File: src/rtl/seg_scan_display.sv
// Multiplexed hex seven-segment scanner with tear-free display updates,
// optional leading-zero blanking and selectable output polarity.
module seg_scan_display #(
  parameter int DIGITS     = 4,
  parameter int SCAN_DIV   = 50000,
  parameter int ACTIVE_LOW = 0
) (
  input  logic                  i_clk,
  input  logic                  i_rst,
  input  logic [4*DIGITS-1:0]   i_data,
  input  logic [DIGITS-1:0]     i_dp,
  input  logic                  i_load,
  input  logic                  i_lz_en,
  output logic [6:0]            o_seg,
  output logic                  o_dp,
  output logic [DIGITS-1:0]     o_dig,
  output logic                  o_frame
);

  localparam int   CNT_W = $clog2(SCAN_DIV);
  localparam int   IDX_W = (DIGITS > 1) ? $clog2(DIGITS) : 1;
  localparam logic POL   = (ACTIVE_LOW != 0);

  logic [CNT_W-1:0]    presc;
  logic [IDX_W-1:0]    idx;
  logic                tc;
  logic                wrap;
  logic                wrap_q;
  logic [4*DIGITS-1:0] stage_data;
  logic [DIGITS-1:0]   stage_dp;
  logic                pending;
  logic [4*DIGITS-1:0] disp_data;
  logic [DIGITS-1:0]   disp_dp;
  logic [3:0]          sel_nib;
  logic                nz_above;
  logic                blank;
  logic [6:0]          seg_pat;
  logic [DIGITS-1:0]   dig_onehot;

  // Active-high a..g pattern for one hex nibble.
  function automatic logic [6:0] hex_to_seg(input logic [3:0] nib);
    logic [6:0] s;
    case (nib)
      4'h0: s = 7'h3F;
      4'h1: s = 7'h06;
      4'h2: s = 7'h5B;
      4'h3: s = 7'h4F;
      4'h4: s = 7'h66;
      4'h5: s = 7'h6D;
      4'h6: s = 7'h7D;
      4'h7: s = 7'h07;
      4'h8: s = 7'h7F;
      4'h9: s = 7'h6F;
      4'hA: s = 7'h77;
      4'hB: s = 7'h7C;
      4'hC: s = 7'h39;
      4'hD: s = 7'h5E;
      4'hE: s = 7'h79;
      default: s = 7'h71;
    endcase
    return s;
  endfunction

  assign tc   = (presc == CNT_W'(SCAN_DIV - 1));
  assign wrap = tc && (idx == IDX_W'(DIGITS - 1));

  // Prescaler and digit index: advance one digit per terminal count.
  always_ff @(posedge i_clk) begin
    if (i_rst) begin
      presc <= '0;
      idx   <= '0;
    end else if (tc) begin
      presc <= '0;
      idx   <= wrap ? '0 : idx + IDX_W'(1);
    end else begin
      presc <= presc + CNT_W'(1);
    end
  end

  // Staging/display registers: new values only reach the display at a frame wrap.
  always_ff @(posedge i_clk) begin
    if (i_rst) begin
      stage_data <= '0;
      stage_dp   <= '0;
      pending    <= 1'b0;
      disp_data  <= '0;
      disp_dp    <= '0;
    end else if (wrap) begin
      // A load landing on the wrap itself bypasses staging entirely.
      if (i_load) begin
        disp_data <= i_data;
        disp_dp   <= i_dp;
      end else if (pending) begin
        disp_data <= stage_data;
        disp_dp   <= stage_dp;
      end
      pending <= 1'b0;
    end else if (i_load) begin
      stage_data <= i_data;
      stage_dp   <= i_dp;
      pending    <= 1'b1;
    end
  end

  // Select the current digit and decide whether it is a leading zero.
  always_comb begin
    sel_nib  = disp_data[4*int'(idx) +: 4];
    nz_above = 1'b0;
    for (int j = 0; j < DIGITS; j++) begin
      if ((j >= int'(idx)) && (disp_data[4*j +: 4] != 4'd0)) nz_above = 1'b1;
    end
    blank      = i_lz_en && (idx != '0) && !nz_above;
    seg_pat    = blank ? 7'h00 : hex_to_seg(sel_nib);
    dig_onehot = DIGITS'(1) << idx;
  end

  // Registered, polarity-adjusted outputs; frame pulse lines up with digit 0.
  always_ff @(posedge i_clk) begin
    if (i_rst) begin
      o_seg   <= {7{POL}};
      o_dp    <= POL;
      o_dig   <= {DIGITS{POL}};
      o_frame <= 1'b0;
      wrap_q  <= 1'b0;
    end else begin
      o_seg   <= seg_pat ^ {7{POL}};
      o_dp    <= disp_dp[idx] ^ POL;
      o_dig   <= dig_onehot ^ {DIGITS{POL}};
      o_frame <= wrap_q;
      wrap_q  <= wrap;
    end
  end

endmodule
File: config.mk
export PLATFORM = ihp-sg13g2
export DESIGN_NAME = seg_scan_display
export DESIGN_NICKNAME = d
export VERILOG_FILES = /design/src/rtl/seg_scan_display.sv
export SDC_FILE = /design/constraint.sdc
export NUM_CORES = 1
export LEC_CHECK = 0
export BUFFER_PORTS_ARGS = -buffer_cell sg13g2_buf_4
export CAP_MARGIN = 20
export CELL_PAD_IN_SITES_DETAIL_PLACEMENT = 1
export CELL_PAD_IN_SITES_GLOBAL_PLACEMENT = 1
export CORE_MARGIN = 22
export CORE_UTILIZATION = 45
export DETAILED_ROUTE_END_ITERATION = 8
export PLACE_DENSITY = 0.81
export SETUP_SLACK_MARGIN = 0.15
export SLEW_MARGIN = 20
export SYNTH_ARGS = -nofsm -noshare
export SYNTH_HDL_FRONTEND = slang
export SYNTH_SLANG_ARGS = --single-unit
File: constraint.sdc
create_clock -name i_clk -period 1.6 [get_ports i_clk]
set_input_delay 0.08 -clock i_clk [delete_from_list [all_inputs] [get_ports i_clk]]
set_output_delay 0.08 -clock i_clk [all_outputs]
set_load 0.1 [all_outputs]
# --- Word level (Yosys, flattened, before mapping) ---
# Memory sizes are Yosys's and may differ from the RTL's. A register that Yosys moved wholly into a read port is not among the register bits.
# Cells that the tools add are included.
op_classes:
  n_addsub: 2
  order_cmp: 4
  n_eq_ne: 2
  n_shift: 2
  muxes: 11
  bitwise_logic: 1
  reduce_logical: 18
ops:
  columns: ["cell", "count"]
  rows:
  - ["16-bit 2-to-1 mux", 2]
  - ["16-bit by 1-bit adder with 16-bit output (second input constant)", 1]
  - ["16-bit == test (second input constant)", 1]
  - ["4-bit nonzero test", 4]
  - ["16-bit by 5-bit indexed part select with 4-bit output", 1]
  - ["4-bit 2-to-1 mux", 2]
  - ["1-bit logical AND", 6]
  - ["2-bit OR reduction", 3]
  - ["1-bit 2-to-1 mux", 5]
  - ["1-bit by 2-bit greater-or-equal comparator with 1-bit output (first input constant)", 2]
  - ["2-bit AND reduction", 2]
  - ["2-bit nonzero test", 2]
  - ["1-bit by 2-bit << shifter with 4-bit output (first input constant)", 1]
  - ["2-bit by 3-bit < comparator with 1-bit output (second input constant)", 1]
  - ["2-bit by 1-bit adder with 2-bit output (second input constant)", 1]
  - ["1-bit binary-select mux with 2-bit select", 1]
  - ["2-bit == test (second input constant)", 1]
  - ["2-bit greater-or-equal comparator (first input constant)", 1]
  - ["2-bit 2-to-1 mux", 1]
  - ["1-bit zero test", 1]
  - ["1-bit inverter", 1]
totals:
  ff_bits: 66
  romBits: 112
  in_bits: 24
  out_inout_bits: 13
  elab_cells: 52
  memories: 1
memory_table:
  columns: ["name", "words", "word_bits", "read_ports", "rd_clocked_by_memory_dff", "write_ports", "line", "rtl"]
  rows:
  - ["(no name shown)", 16, 7, 1, 1, 0, "43", "case (nib)"]

# --- Longest topological paths before layout ---
# Gate-level depths: netlist (run 1).
depth:
  word_depth: 9
  depth_mapped: 8
  ltp_nobuf: 5

# --- Least setup slack after synthesis (run 1) ---
# OpenSTA, ideal clock, no wires.
synth_path:
  kind: "reg2reg"
  from: "register presc[1]"
  to: "register stage_data[0]"
  setup_time_ns: 0.118
  arrival_time_ns: 1.026
  required_time_ns: 1.482
  path_slack_ns: 0.456
  stages_incl_launch_ff: 8
  path_buffers: 2
  period_less_slack_ns: 1.144
  cell_sequence: "dfrbpq_1 > nand4_1 > buf_4 > nor4_2 > and2_2 > a21oi_2 > buf_8 > mux2_1"
synth_between:
  elab_chain_len: 4
synth_rtl:
  columns: ["element", "line", "rtl"]
  rows:
  - ["from (decl)", "24", "logic [CNT_W-1:0] presc;"]
  - ["from (signal assigned)", "76", "presc <= presc + CNT_W'(1);"]
  - ["16-bit == test", "64", "assign tc = (presc == CNT_W'(SCAN_DIV - 1));"]
  - ["1-bit logical AND", "65", "assign wrap = tc && (idx == IDX_W'(DIGITS - 1));"]
  - ["1-bit inverter (no line)", null, null]
  - ["2-bit AND reduction (no line)", null, null]
  - ["to (signal assigned)", "99", "stage_data <= i_data;"]
  - ["to (decl)", "29", "logic [4*DIGITS-1:0] stage_data;"]
# Every way passes these cells.
# A chain may end at the register's enable or synchronous reset.

# --- Final worst setup path (run 1) ---
layout_path:
  from: "register presc[2]"
  to: "register disp_data[10]"
layout_between:
  elab_chain_len: 3
layout_rtl:
  columns: ["element", "line", "rtl"]
  rows:
  - ["16-bit == test", "64", null]
  - ["1-bit logical AND", "65", null]
  - ["2-bit AND reduction (no line)", null, null]
  - ["to (signal assigned)", "91", "disp_data <= i_data;"]
  - ["to (signal assigned)", "94", "disp_data <= stage_data;"]
  - ["to (decl)", "32", "logic [4*DIGITS-1:0] disp_data;"]
# Every way passes these cells.

==> results of run 1 <==
==> power breakdown <==
group	switching, mW	total (mW)	internal [mW]
logic	0.126	0.266	0.140
registers	0.0147	2.53	2.51
clock network	0.489	1.26	0.766
==> worst register-to-register path: cells and delay by family, from the launching register on <==
| kind | cells | stage delay [ns] |
|---|---|---|
| simple gates | 4 | 0.66 |
| flops | 1 | 0.21 |
| compound gates | 1 | 0.11 |
| buf+inv | 2 | 0.27 |
==> state kept, by name (all words and copies together), names as in the netlist, 2 cells and up <==
name	cells
disp_dp	4
disp_data	16
stage_data	16
o_dig	4
stage_dp	4
o_seg	7
idx	2
presc	16
==> synthesized netlist by cell type <==
cell type / n / area [µm²]
inv_1: 11 / 59.9
nand2b_1: 24 / 218
and2_2: 1 / 10.9
buf_4: 4 / 58.1
nor2b_1: 45 / 408
nand4_1: 5 / 54.4
buf_1: 12 / 87.1
mux4_1: 5 / 191
or2_2: 1 / 10.9
nand3_1: 5 / 45.4
tiehi: 1 / 7.26
or2_1: 4 / 36.3
nor4_1: 7 / 76.2
xor2_1: 6 / 87.1
and3_1: 1 / 12.7
buf_2: 6 / 54.4
and2_1: 3 / 27.2
o21ai_1: 4 / 36.3
a21o_1: 1 / 12.7
nand2_1: 30 / 218
mux2_1: 40 / 726
nor3_1: 7 / 63.5
buf_8: 4 / 94.3
nor4_2: 2 / 43.5
dfrbpq_1: 73 / 3580
xnor2_1: 12 / 174
nor2_1: 26 / 189
a21oi_1: 22 / 200
a21oi_2: 1 / 14.5
a221oi_1: 5 / 72.6
==> per-layer routing <==
metal   vias up  track usage [%]
Metal4        0                0
Metal2     1188             15.2
Metal1     1531                -
Metal3       27             8.79
Metal5        -                0
==> how the worst max path moves through the flow <==
stage / endpoint / slack, ns
after floorplan: stage_data[0]$_SDFFE_PP0P_ / 0.46
after global placement: stage_data[12]$_SDFFE_PP0P_ / 0.26
after detailed placement: disp_data[10]$_SDFFE_PP0P_ / 0.14
after CTS: disp_data[10]$_SDFFE_PP0P_ / 0.17
after global routing: disp_data[10]$_SDFFE_PP0P_ / 0.13
final: disp_data[10]$_SDFFE_PP0P_ / 0.22
==> cells in the final DEF (no fill, tap or decap), types with 3 or more instances in the layout <==
| cell type | instances |
|---|---|
| xnor2_1 | 12 |
| buf_1 | 30 |
| dfrbpq_1 | 73 |
| buf_8 | 16 |
| nand2_1 | 29 |
| nor2b_1 | 45 |
| o21ai_1 | 4 |
| nor3_1 | 7 |
| or2_1 | 4 |
| a221oi_1 | 5 |
| nand2b_1 | 24 |
| tiehi | 73 |
| a21oi_1 | 22 |
| nor2_1 | 26 |
| mux4_1 | 5 |
| dlygate4sd3_1 | 17 |
| nor4_1 | 6 |
| mux2_1 | 40 |
| and2_1 | 3 |
| inv_1 | 18 |
| nand4_1 | 5 |
| nor4_2 | 3 |
| buf_4 | 38 |
| nand3_1 | 5 |
| xor2_1 | 6 |
==> cell families after synthesis <==
logic type / after synthesis / share of synthesized area [%]
multiplexers: 45 / 13.3
buffers and inverters: 37 / 5.15
AND/OR/NAND/NOR: 161 / 20.6
other: 1 / 0.106
XOR/XNOR: 18 / 3.81
flip-flops: 73 / 52.1
AO/OA/AOI/OAI: 33 / 4.89
==> per-stage QoR <==
| stage | hold WS, ns | power [mW] | cells |
|---|---|---|---|
| final | 0.00929 | 4.05 | 524 |
| after global placement | 0.246 | 2.78 | 479 |
| after global routing | 0.000157 | 4.18 | 524 |
| after detailed placement | 0.250 | 2.79 | 479 |
| after floorplan | 0.238 | 2.72 | 440 |
| after CTS | 0.0000423 | 4.06 | 508 |
==> area by class of cell <==
cell class | instances | area share, %
flip-flops and latches | 73 | 41.6
multi-input cells | 257 | 34.2
repair buffers | 86 | 12.2
tie cells | 73 | 6.17
clock buffers | 17 | 4.56
inverters | 11 | 0.697
clock inverters | 7 | 0.444
==> repair_timing <==
item	in CTS	in global routing
hold buffers	5	12
gates resized for setup	1	3
pin swaps	0	4
setup endpoints to repair	1	33
gates cloned	0	0
hold endpoints to repair	5	12
setup buffers	0	4
==> summary.md, run 1 <==
| Metric | Value |
|---|---|
| CTS clk-pin slew, worst paths | `roughly 0.040 ns` |
| Part of the cycle the worst path needs | `between 80% and 90%` |
| Area growth syn-to-layout | `25.1%` |
| Io pins | `37` |
| Slowest cell on the critical path | `dfrbpq_1` |
| Die Height | `168 µm` |
| Post-DRT Antenna Nets | `0` |
| Yosys warning total | `1` |
| Area of the multi-input gates | `between 2000 and 3000 µm²` |
| Failing checks | `fanout limit` |
| Vias per std cell | `around 5.2` |
| Startpoint class of the critical path | `register` |
| DP Area | `~8000 µm²` |
| Vias in the first global route | `between 3000 and 4000` |
| Max-fanout violation count | `1` |
| Wirelength per Cell | `around 22 µm` |
| Worst VDD drop | `24.8 mV` |
| Metal3 wire len | `4.74 mm` |
| Max Cap Violations | `0` |
| Period minus WS final | `around 1.4 ns` |
| Pre-CTS WS | `about 0.14 ns` |
| GRT Total Usage | `5.80%` |
| Starting Density | `a little under half` |
| TritonCTS clock tree | `built` |
| Final slew viol count | `0` |
| Seq cells post-synth | `73` |
| Crit-path cells | `nand4_1 > nor4_2 > nand4_1 > buf_4 > buf_1 > nand2b_1 > a21oi_1` |
| Post-Route WL | `approximately 12 mm` |
| RSZ-0062 raised after global routing | `yes` |
| Die Wd | `around 170 µm` |
| Clock sink count | `73` |
| Max Fclk | `approximately 720 MHz` |
| Hold Fails Final Rpt | `0` |
| Share of post-route cells with drive strength above 1 | `about 12%` |
| PD cells | `around 470 nW/µm²` |
| Placeable Area | `approximately 15000 µm²` |
| RR Endpoint | `disp_data[10]$_SDFFE_PP0P_` |
| Std-Cell Rows | `32` |
| Worst Hold Path EP | `stage_data[11]$_SDFFE_PP0P_` |
| Finished Core Util | `a little under three fifths` |
| Hold depth | `3` |
| Clock Latency Late Sink | `roughly 0.34 ns` |
| Root buffer cell | `buf_4` |
| HP Start | `i_data[11]` |
| Reg2Reg Depth | `7` |
| Run status | `finished, violations left` |
| Arrival time worst endpoint | `between 1.5 and 2 ns` |
| Router iterations before antenna repair | `4` |
| Max_slew headroom | `roughly nine tenths` |
| Metal4 routed wirelength | `about 130 µm` |
| Post-layout nets | `around 540` |
| Top Metal Used | `Metal4` |
| Static leakage | `399 nW` |
| Worst path depth | `7` |
| Setup TNS | `0 ns` |
| I/O Buffers | `36` |
| Req. time, crit path | `roughly 1.8 ns` |
| First-pass GRT wire length | `18.8 mm` |
| Synth unique cells | `30` |
| Setup Skew | `0.00407 ns` |
| Min-delay worst type | `in -> reg` |
| Sequential share of the synthesized area | `a little over half` |
| CP bufs+invs | `2` |
| Tightest Pin Transition | `0.290 ns` |
| DR iter-0 viols | `approximately 100` |
| GRT overflow | `0` |
| Largest net degree at the start of global routing | `17` |
| Synth Instances | `around 370` |
| Sequential cell area | `approximately 3600 µm²` |
| Max clock buf depth | `2` |
| R2R setup slack | `roughly 0.22 ns` |
| Critical path class | `reg -> reg` |
| Tapcells | `0` |
| CP Launch Point | `presc[2]$_SDFF_PP0_` |
| Avg Cell Area, Syn | `around 19 µm²` |
| CP peak stage delay | `about 0.21 ns` |
| WL Metal2 | `about 6.8 mm` |
| CP max FO | `8` |
| Initial antenna violation count | `0` |
| Inserted Diodes | `0` |
| Worst setup EP type | `register` |
| Die footprint | `28100 µm²` |
| Synth Cell Area | `slightly below 7000 µm²` |
| Design area | `8590 µm²` |
| Fill count | `936` |
| Setup Viol. Count Final | `0` |
| DRC errors left | `0` |
| Final setup margin | `approximately 0.22 ns` |
| Cts bufs inserted | `17` |
| FF-to-FF Start | `presc[2]$_SDFF_PP0_` |
| Routability cong. | `0.498` |
| DP HPWL | `9.00 mm` |
| Worst path top cell family by delay | `simple AND/OR/NAND/NOR gates` |
| Number of H-tree levels | `4` |
| CP dominant cell by count | `nand4_1` |
| Via count | `2746` |
No activity file was read; power rests on OpenSTA's default activity.
==> run 2, diff against run 1 <==
- CORE_UTILIZATION: 45 -> 30
- CTS_CLUSTER_SIZE: not set -> 7
- PLACE_DENSITY: 0.81 -> 0.59
- clock period: 1.6 -> 1.5 ns (I/O delays scaled with it)
==> run 2 against run 1 <==
Effect of this change: count of clock-buffer cells in the layout unchanged; sequential share of layout area is 1.2 points lower; worst hold slack improved by 0.033 ns; power increased by 30%; critical path type unchanged; combinational power barely moved; critical endpoint is now stage_data[10]$_SDFFE_PP0P_; via count fell by 0.15%; worst setup slack improved by 0.041 ns; routed wire length up 6.2%; the run still ends with fanout limit unresolved; register-to-register slack better by 0.04 ns; cell count down 0.57%; clock skew increased by 0.0022 ns; clock power up 81%.
==> summary.md, run 2 (synthesis gave the netlist of run 1 again) <==
| Metric | Value |
|---|---|
| Final slew viol count | `0 (unchanged)` |
| Hold depth | `3 (unchanged)` |
| DRC errors left | `0 (unchanged)` |
| GRT Total Usage | `4.61% (was 5.80%)` |
| Tapcells | `0 (unchanged)` |
| Post-DRT Antenna Nets | `0 (unchanged)` |
| Cts bufs inserted | `17 (unchanged)` |
| Biggest regs | `disp_data: 16 flops, presc: 16 flops, stage_data: 16 flops (unchanged)` |
| Failing checks | `fanout limit (unchanged)` |
| Startpoint class of the critical path | `register (unchanged)` |
| Number of H-tree levels | `4 (unchanged)` |
| Vias in the first global route | `3093 (was 3031)` |
| Post-layout nets | `540 (was 543)` |
| DP HPWL | `9.32 mm (was 9.00 mm)` |
| Part of the cycle the worst path needs | `82.9% (was 86.5%)` |
| Most common cell after layout, fill and taps aside | `tiehi` |
| Inserted Diodes | `0 (unchanged)` |
| I/O Buffers | `36 (unchanged)` |
| TritonCTS clock tree | `built (unchanged)` |
| Sequential cell area | `3580 µm² (about the same)` |
| Die Height | `195 µm (was 168 µm)` |
| Hold Fails Final Rpt | `0 (unchanged)` |
| Max Fclk | `804 MHz (was 722 MHz)` |
| Io pins | `37 (unchanged)` |
| RSZ-0062 raised after global routing | `yes (unchanged)` |
| Run status | `finished, violations left (unchanged)` |
| Max-fanout violation count | `1 (unchanged)` |
| Fill count | `1517 (was 936)` |
| Clock Latency Late Sink | `0.30 ns (was 0.34 ns)` |
| Starting Density | `30.9% (was 46.0%)` |
| Die Wd | `195 µm (was 168 µm)` |
| Max Cap Violations | `0 (unchanged)` |
| Metal4 routed wirelength | `53 µm (was 134 µm)` |
| Static leakage | `847 nW (was 399 nW)` |
| Design area | `8850 µm² (was 8590 µm²)` |
| Worst setup EP type | `register (unchanged)` |
| Vias per std cell | `5.26 (was 5.24)` |
| Std-Cell Rows | `39 (was 32)` |
| Setup Viol. Count Final | `0 (unchanged)` |
| Reg2Reg Depth | `6 (was 7)` |
| First-pass GRT wire length | `20.0 mm (was 18.8 mm)` |
| Setup TNS | `0 ns (unchanged)` |
| Critical path class | `reg -> reg (unchanged)` |
| Min-delay worst type | `in -> reg (unchanged)` |
| Req. time, crit path | `1.68 ns (was 1.80 ns)` |
| Max_slew headroom | `89.5% (was 88.5%)` |
| Root buffer cell | `buf_8 (was buf_4)` |
| Area of the multi-input gates | `2950 µm² (was 2940 µm²)` |
| Worst VDD drop | `7.18 mV (was 24.8 mV)` |
| CTS clk-pin slew, worst paths | `0.03 ns (was 0.04 ns)` |
| GRT overflow | `0 (unchanged)` |
| Initial antenna violation count | `0 (unchanged)` |
| Share of post-route cells with drive strength above 1 | `14.2% (was 12.0%)` |
| Arrival time worst endpoint | `1.42 ns (was 1.58 ns)` |
| Tightest Pin Transition | `0.264 ns (was 0.290 ns)` |
| DR iter-0 viols | `63 (was 101)` |
| Area growth syn-to-layout | `28.9% (was 25.1%)` |
| PD cells | `593 nW/µm² (was 472 nW/µm²)` |
| Die footprint | `38100 µm² (was 28100 µm²)` |
| WL Metal2 | `6.87 mm (was 6.82 mm)` |
| Router iterations before antenna repair | `4 (unchanged)` |
| DP Area | `7890 µm² (was 7830 µm²)` |
| CP max FO | `8 (unchanged)` |
| Wirelength per Cell | `23.9 µm (was 22.3 µm)` |
| Setup Skew | `0.00625 ns (was 0.00407 ns)` |
| Placeable Area | `22200 µm² (was 14900 µm²)` |
| Post-Route WL | `12.4 mm (was 11.7 mm)` |
| Largest net degree at the start of global routing | `17 (unchanged)` |
| Metal3 wire len | `5.50 mm (was 4.74 mm)` |
| Period minus WS final | `1.24 ns (was 1.38 ns)` |
| Most frequent cells in the layout | `tiehi, dfrbpq_1, nor2b_1 (was dfrbpq_1, tiehi, nor2b_1)` |
| Routability cong. | `0.502 (was 0.498)` |
| Clock sink count | `73 (unchanged)` |
| Via count | `2742 (was 2746)` |
| Max clock buf depth | `2 (unchanged)` |
[run 2: cell type report]
cell class	count	share of cell area, %
inverter	11	0.677
clock buffer	17	8.47
sequential	73	40.5
timing repair buffer	83	10.6
tie	73	5.99
multi-input combinational	257	33.4
clock inverter	7	0.431
[run 2: per-stage QoR]
stage          hold slack (ns)  std cells  setup WS, ns  util (%)  power, mW
5_1_grt                 0.0294        521         0.136      39.8       5.41
3_3_place_gp             0.248        480         0.188      35.4       2.98
6_report                0.0424        521         0.256      39.8       5.25
2_1_floorplan            0.233        440         0.356         -       2.90
4_1_cts                 0.0282        509         0.152      39.2       5.30
3_5_place_dp             0.251        482         0.148      35.5       2.99
[run 2: per-layer routing]
metal   global-route usage (%)  share of wire, %  up-vias
Metal3                    7.50                44       16
Metal2                    11.4                55     1199
Metal1                       -                 -     1527
Metal5                       0                 0        -
Metal4                       0              0.43        0
[run 2: repair_timing]
item,4_1_cts,5_1_grt
pin swaps,1,6
endpoints found under the setup margin,10,46
endpoints found under the hold margin,2,0
hold buffers,1,0
setup buffers,2,12
resized for setup,1,10
[run 2: power breakdown]
| part | total [mW] | internal [mW] | switching (mW) |
|---|---|---|---|
| Combinational | 0.269 | 0.133 | 0.136 |
| Clock | 2.28 | 1.61 | 0.671 |
| Sequential | 2.70 | 2.68 | 0.0130 |
[run 2: critical path: stages, from the launching register on]
cell,delay (ns)
dfrbpq_1,0.19
nand4_1,0.17
nor4_2,0.18
and2_2,0.18
a21oi_2,0.12
buf_4,0.14
mux2_1,0.14
[run 2: final timing paths]
path	startpoint	to	slack (ns)
hold / removal	i_data[1]	stage_data[1]$_SDFFE_PP0P_	0.04
setup / recovery	presc[3]$_SDFF_PP0_	stage_data[10]$_SDFFE_PP0P_	0.26
hold reg to reg	wrap_q$_SDFF_PP0_	o_frame$_SDFF_PP0_	0.26
setup reg to reg	presc[3]$_SDFF_PP0_	stage_data[10]$_SDFFE_PP0P_	0.26
==> run 3, diff against run 2 <==
- ABC_AREA: not set -> 1
- PLACE_DENSITY: 0.59 -> 0.64
- clock period: 1.5 -> 1.05 ns (I/O delays scaled with it)
==> run 3 against run 2 <==
Effect of this change: the run ends with fanout limit, setup timing unresolved; sequential share of layout area fell by 6.9 points; clock skew grew 0.0090 ns; combinational power is 66% higher; via count up 37%; first-iteration DRC count grew 83%; sequential cell count is the same; die area is 4.5% lower; cell count up 45%; power grew 46%; design area is 21% higher; worst hold slack gained 0.011 ns; critical path depth is 5 higher; highest routed layer unchanged.
==> summary.md, run 3 <==
| Metric | Value |
|---|---|
| CTS clk-pin slew, worst paths | `0.03 ns (about the same)` |
| Share of post-route cells with drive strength above 1 | `28.2% (was 14.2%)` |
| Clock sink count | `73 (unchanged)` |
| Placeable Area | `21000 µm² (was 22200 µm²)` |
| Setup Skew | `0.0153 ns (was 0.00625 ns)` |
| DP Area | `8530 µm² (was 7890 µm²)` |
| Setup TNS | `-11.21 ns (was 0 ns)` |
| R2R setup slack | `-0.28 ns (was 0.26 ns)` |
| Hold depth | `3 (unchanged)` |
| Setup Viol. Count Final | `66 (was 0)` |
| Routability cong. | `0.509 (was 0.502)` |
| Reg2Reg Depth | `11 (was 6)` |
| Post-Route WL | `15.7 mm (was 12.4 mm)` |
| Fill count | `1466 (was 1517)` |
| Yosys warning total | `1 (unchanged)` |
| Final setup margin | `-0.285 ns (was 0.256 ns)` |
| Area growth syn-to-layout | `65.6% (was 28.9%)` |
| Synth Flop Type | `dfrbpq_1 (unchanged)` |
| Max Fclk | `749 MHz (was 804 MHz)` |
| Root buffer cell | `buf_8 (unchanged)` |
| Max Cap Violations | `0 (unchanged)` |
| Sequential share of the synthesized area | `55.3% (was 52.1%)` |
| Router iterations before antenna repair | `4 (unchanged)` |
| Arrival time worst endpoint | `1.50 ns (was 1.42 ns)` |
| Die Height | `191 µm (was 195 µm)` |
| Vias per std cell | `4.94 (was 5.26)` |
| Period minus WS final | `1.33 ns (was 1.24 ns)` |
| Critical path class | `reg -> reg (unchanged)` |
| RR Endpoint | `presc[12]$_SDFF_PP0_ (was stage_data[10]$_SDFFE_PP0P_)` |
| Design area | `10700 µm² (was 8850 µm²)` |
| Synth unique cells | `20 (was 30)` |
| Clock Latency Late Sink | `0.30 ns (about the same)` |
| Worst path top cell family by delay | `simple AND/OR/NAND/NOR gates (unchanged)` |
| Pre-CTS WS | `-0.230 ns (was 0.148 ns)` |
| PD cells | `716 nW/µm² (was 593 nW/µm²)` |
| CP bufs+invs | `3 (was 1)` |
| CP dominant cell by count | `nor3_2` |
| Part of the cycle the worst path needs | `127% (was 82.9%)` |
| Worst setup EP type | `register (unchanged)` |
| Vias in the first global route | `4002 (was 3093)` |
| Crit-path cells | `nand2_2 > nor3_2 > nand4_1 > buf_2 > buf_1 > nor3_2 > nand2_2 > buf_1 > nor3_2 > nor2_1 > nor3_1 (was nand4_1 > nor4_2 > and2_2 > a21oi_2 > buf_4 > mux2_1)` |
| GRT overflow | `0 (unchanged)` |
| Avg Cell Area, Syn | `14.9 µm² (was 18.7 µm²)` |
| Synth top cells by count | `nand2_1, dfrbpq_1, inv_1 (was dfrbpq_1, nor2b_1, mux2_1)` |
| Design Power | `7.66 mW (was 5.25 mW)` |
| Cell taking the most area after synthesis | `dfrbpq_1 (unchanged)` |
| Worst VDD drop | `10.1 mV (was 7.18 mV)` |
| GRT Total Usage | `5.89% (was 4.61%)` |
| Post-DRT Antenna Nets | `0 (unchanged)` |
| Worst Hold Path EP | `pending$_SDFFE_PP0P_ (was stage_data[1]$_SDFFE_PP0P_)` |
| Final slew viol count | `0 (unchanged)` |
| Static leakage | `644 nW (was 847 nW)` |
| Min-delay worst type | `in -> reg (unchanged)` |
| Yosys top cell area share | `55.3% (was 52.1%)` |
| Slowest cell on the critical path | `dfrbpq_2 (was dfrbpq_1)` |
| RSZ-0062 raised after global routing | `yes (unchanged)` |
| Sequential cell area | `3590 µm² (was 3580 µm²)` |
| Cts bufs inserted | `17 (unchanged)` |
| HP Start | `i_load (was i_data[1])` |
| Req. time, crit path | `1.22 ns (was 1.68 ns)` |
| FF-to-FF Start | `presc[1]$_SDFF_PP0_ (was presc[3]$_SDFF_PP0_)` |
| DR iter-0 viols | `115 (was 63)` |
| Synth area leaders | `dfrbpq_1, nand2_1, a21oi_1 (was dfrbpq_1, mux2_1, nor2b_1)` |
| Initial antenna violation count | `0 (unchanged)` |
| CP max FO | `3 (was 8)` |
| Area of the multi-input gates | `2770 µm² (was 2950 µm²)` |
| Via count | `3744 (was 2742)` |
| Fin Hold WS | `0.0530 ns (was 0.0424 ns)` |
| Top-count cell post-synth | `nand2_1 (was dfrbpq_1)` |
| Max clock buf depth | `2 (unchanged)` |
| Die footprint | `36400 µm² (was 38100 µm²)` |
| Most common cell after layout, fill and taps aside | `buf_1 (was tiehi)` |
| Post-layout nets | `771 (was 540)` |
| Starting Density | `30.7% (was 30.9%)` |
| DP HPWL | `10.8 mm (was 9.32 mm)` |
| I/O Buffers | `36 (unchanged)` |
| Startpoint class of the critical path | `register (unchanged)` |
| TritonCTS clock tree | `built (unchanged)` |
| Seq cells post-synth | `73 (unchanged)` |
| Std-Cell Rows | `38 (was 39)` |
| Tightest Pin Transition | `0.207 ns (was 0.264 ns)` |
| Hold Fails Final Rpt | `0 (unchanged)` |
| Die Wd | `191 µm (was 195 µm)` |
| Failing checks | `fanout limit, setup timing (was fanout limit)` |
| Biggest regs | `disp_data: 16 flops, presc: 16 flops, stage_data: 16 flops (unchanged)` |
| Io pins | `37 (unchanged)` |
| Synth Cell Area | `6460 µm² (was 6860 µm²)` |
| Inserted Diodes | `0 (unchanged)` |
| Most frequent cells in the layout | `buf_1, tiehi, dfrbpq_1 (was tiehi, dfrbpq_1, nor2b_1)` |
| DRC errors left | `0 (unchanged)` |
| Synth Instances | `435 (was 368)` |
| Max-fanout violation count | `1 (unchanged)` |
| Wirelength per Cell | `20.7 µm (was 23.9 µm)` |
| Run status | `finished, violations left (unchanged)` |
| CP Launch Point | `presc[1]$_SDFF_PP0_ (was presc[3]$_SDFF_PP0_)` |
| Tapcells | `0 (unchanged)` |
| CP peak stage delay | `0.19 ns (about the same)` |
| Max_slew headroom | `91.8% (was 89.5%)` |
| Largest net degree at the start of global routing | `17 (unchanged)` |
| Number of H-tree levels | `4 (unchanged)` |
| First-pass GRT wire length | `24.5 mm (was 20.0 mm)` |
## run 3: changes by cell type after synthesis, moves of 12 or more
cell,delta
a21oi_1,+31
nor2b_1,-40
o21ai_1,+46
mux2_1,-40
xnor2_1,-12
nor2_1,+13
inv_1,+48
nand2b_1,-24
nor3_1,+16
nand2_1,+53
## run 3: area by class of cell
cell class,instances,share of cell area [%]
timing repair buffer,241,24.3
multi-input combinational,282,25.9
inverter,59,3.65
sequential,73,33.5
clock inverter,7,0.356
tie,73,4.95
clock buffer,23,7.41
## run 3: layer usage
layer / wire (µm) / vias to the layer above / GRT usage, %
Metal1: - / 2046 / -
Metal4: 372 / 0 / 0
Metal2: 9250 / 1659 / 15.6
Metal3: 6080 / 39 / 8.71
Metal5: 0 / - / 0
## run 3: where the power goes
| group | switching, mW | total (mW) | internal (mW) |
|---|---|---|---|
| combinational | 0.244 | 0.447 | 0.203 |
| sequential | 0.0140 | 3.85 | 3.84 |
| clock | 1.00 | 3.37 | 2.36 |
| total | 1.26 | 7.66 | 6.40 |
## run 3: repair_timing
action | 4_1_cts | 5_1_grt
hold endpoints to repair | 23 | 0
gates resized for setup | 52 | 47
setup buffers | 43 | 24
pin swaps | 17 | 25
setup endpoints to repair | 66 | 69
gates cloned | 0 | 0
hold buffers | 22 | 0
## run 3: stage by stage
| stage | utilization (%) | cells |
|---|---|---|
| floorplan | - | 507 |
| global placement | 40.5 | 637 |
| detailed placement | 40.6 | 639 |
| CTS | 49.2 | 734 |
| global route | 50.9 | 758 |
| finish | 50.9 | 758 |
## run 3: how the worst max path moves through the flow
stage | end | slack (ns) | cells after the start
floorplan | presc[15]$_SDFF_PP0_ | -0.22 | 9
CTS | presc[14]$_SDFF_PP0_ | -0.19 | 10
detailed placement | presc[15]$_SDFF_PP0_ | -0.23 | 10
global route | presc[15]$_SDFF_PP0_ | -0.41 | 10
global placement | presc[15]$_SDFF_PP0_ | -0.21 | 10
finish | presc[12]$_SDFF_PP0_ | -0.28 | 11
## run 3: worst reg2reg max path, stage by stage, from the launching register on
cell	delay, ns
dfrbpq_2	0.19
nand2_2	0.06
nor3_2	0.11
nand4_1	0.12
buf_2	0.12
buf_1	0.08
nor3_2	0.11
nand2_2	0.10
buf_1	0.10
nor3_2	0.09
nor2_1	0.05
nor3_1	0.07
## run 3: logic make-up (layout without fill, tap and decap cells)
| family | after synthesis | count (layout) | synth area share (%) |
|---|---|---|---|
| flip-flops | 73 | 73 | 55.3 |
| AND/OR/NAND/NOR | 172 | 172 | 21.4 |
| other | 1 | 73 | 0.112 |
| buffers and inverters | 79 | 330 | 7.38 |
| AO/OA/AOI/OAI | 110 | 110 | 15.7 |
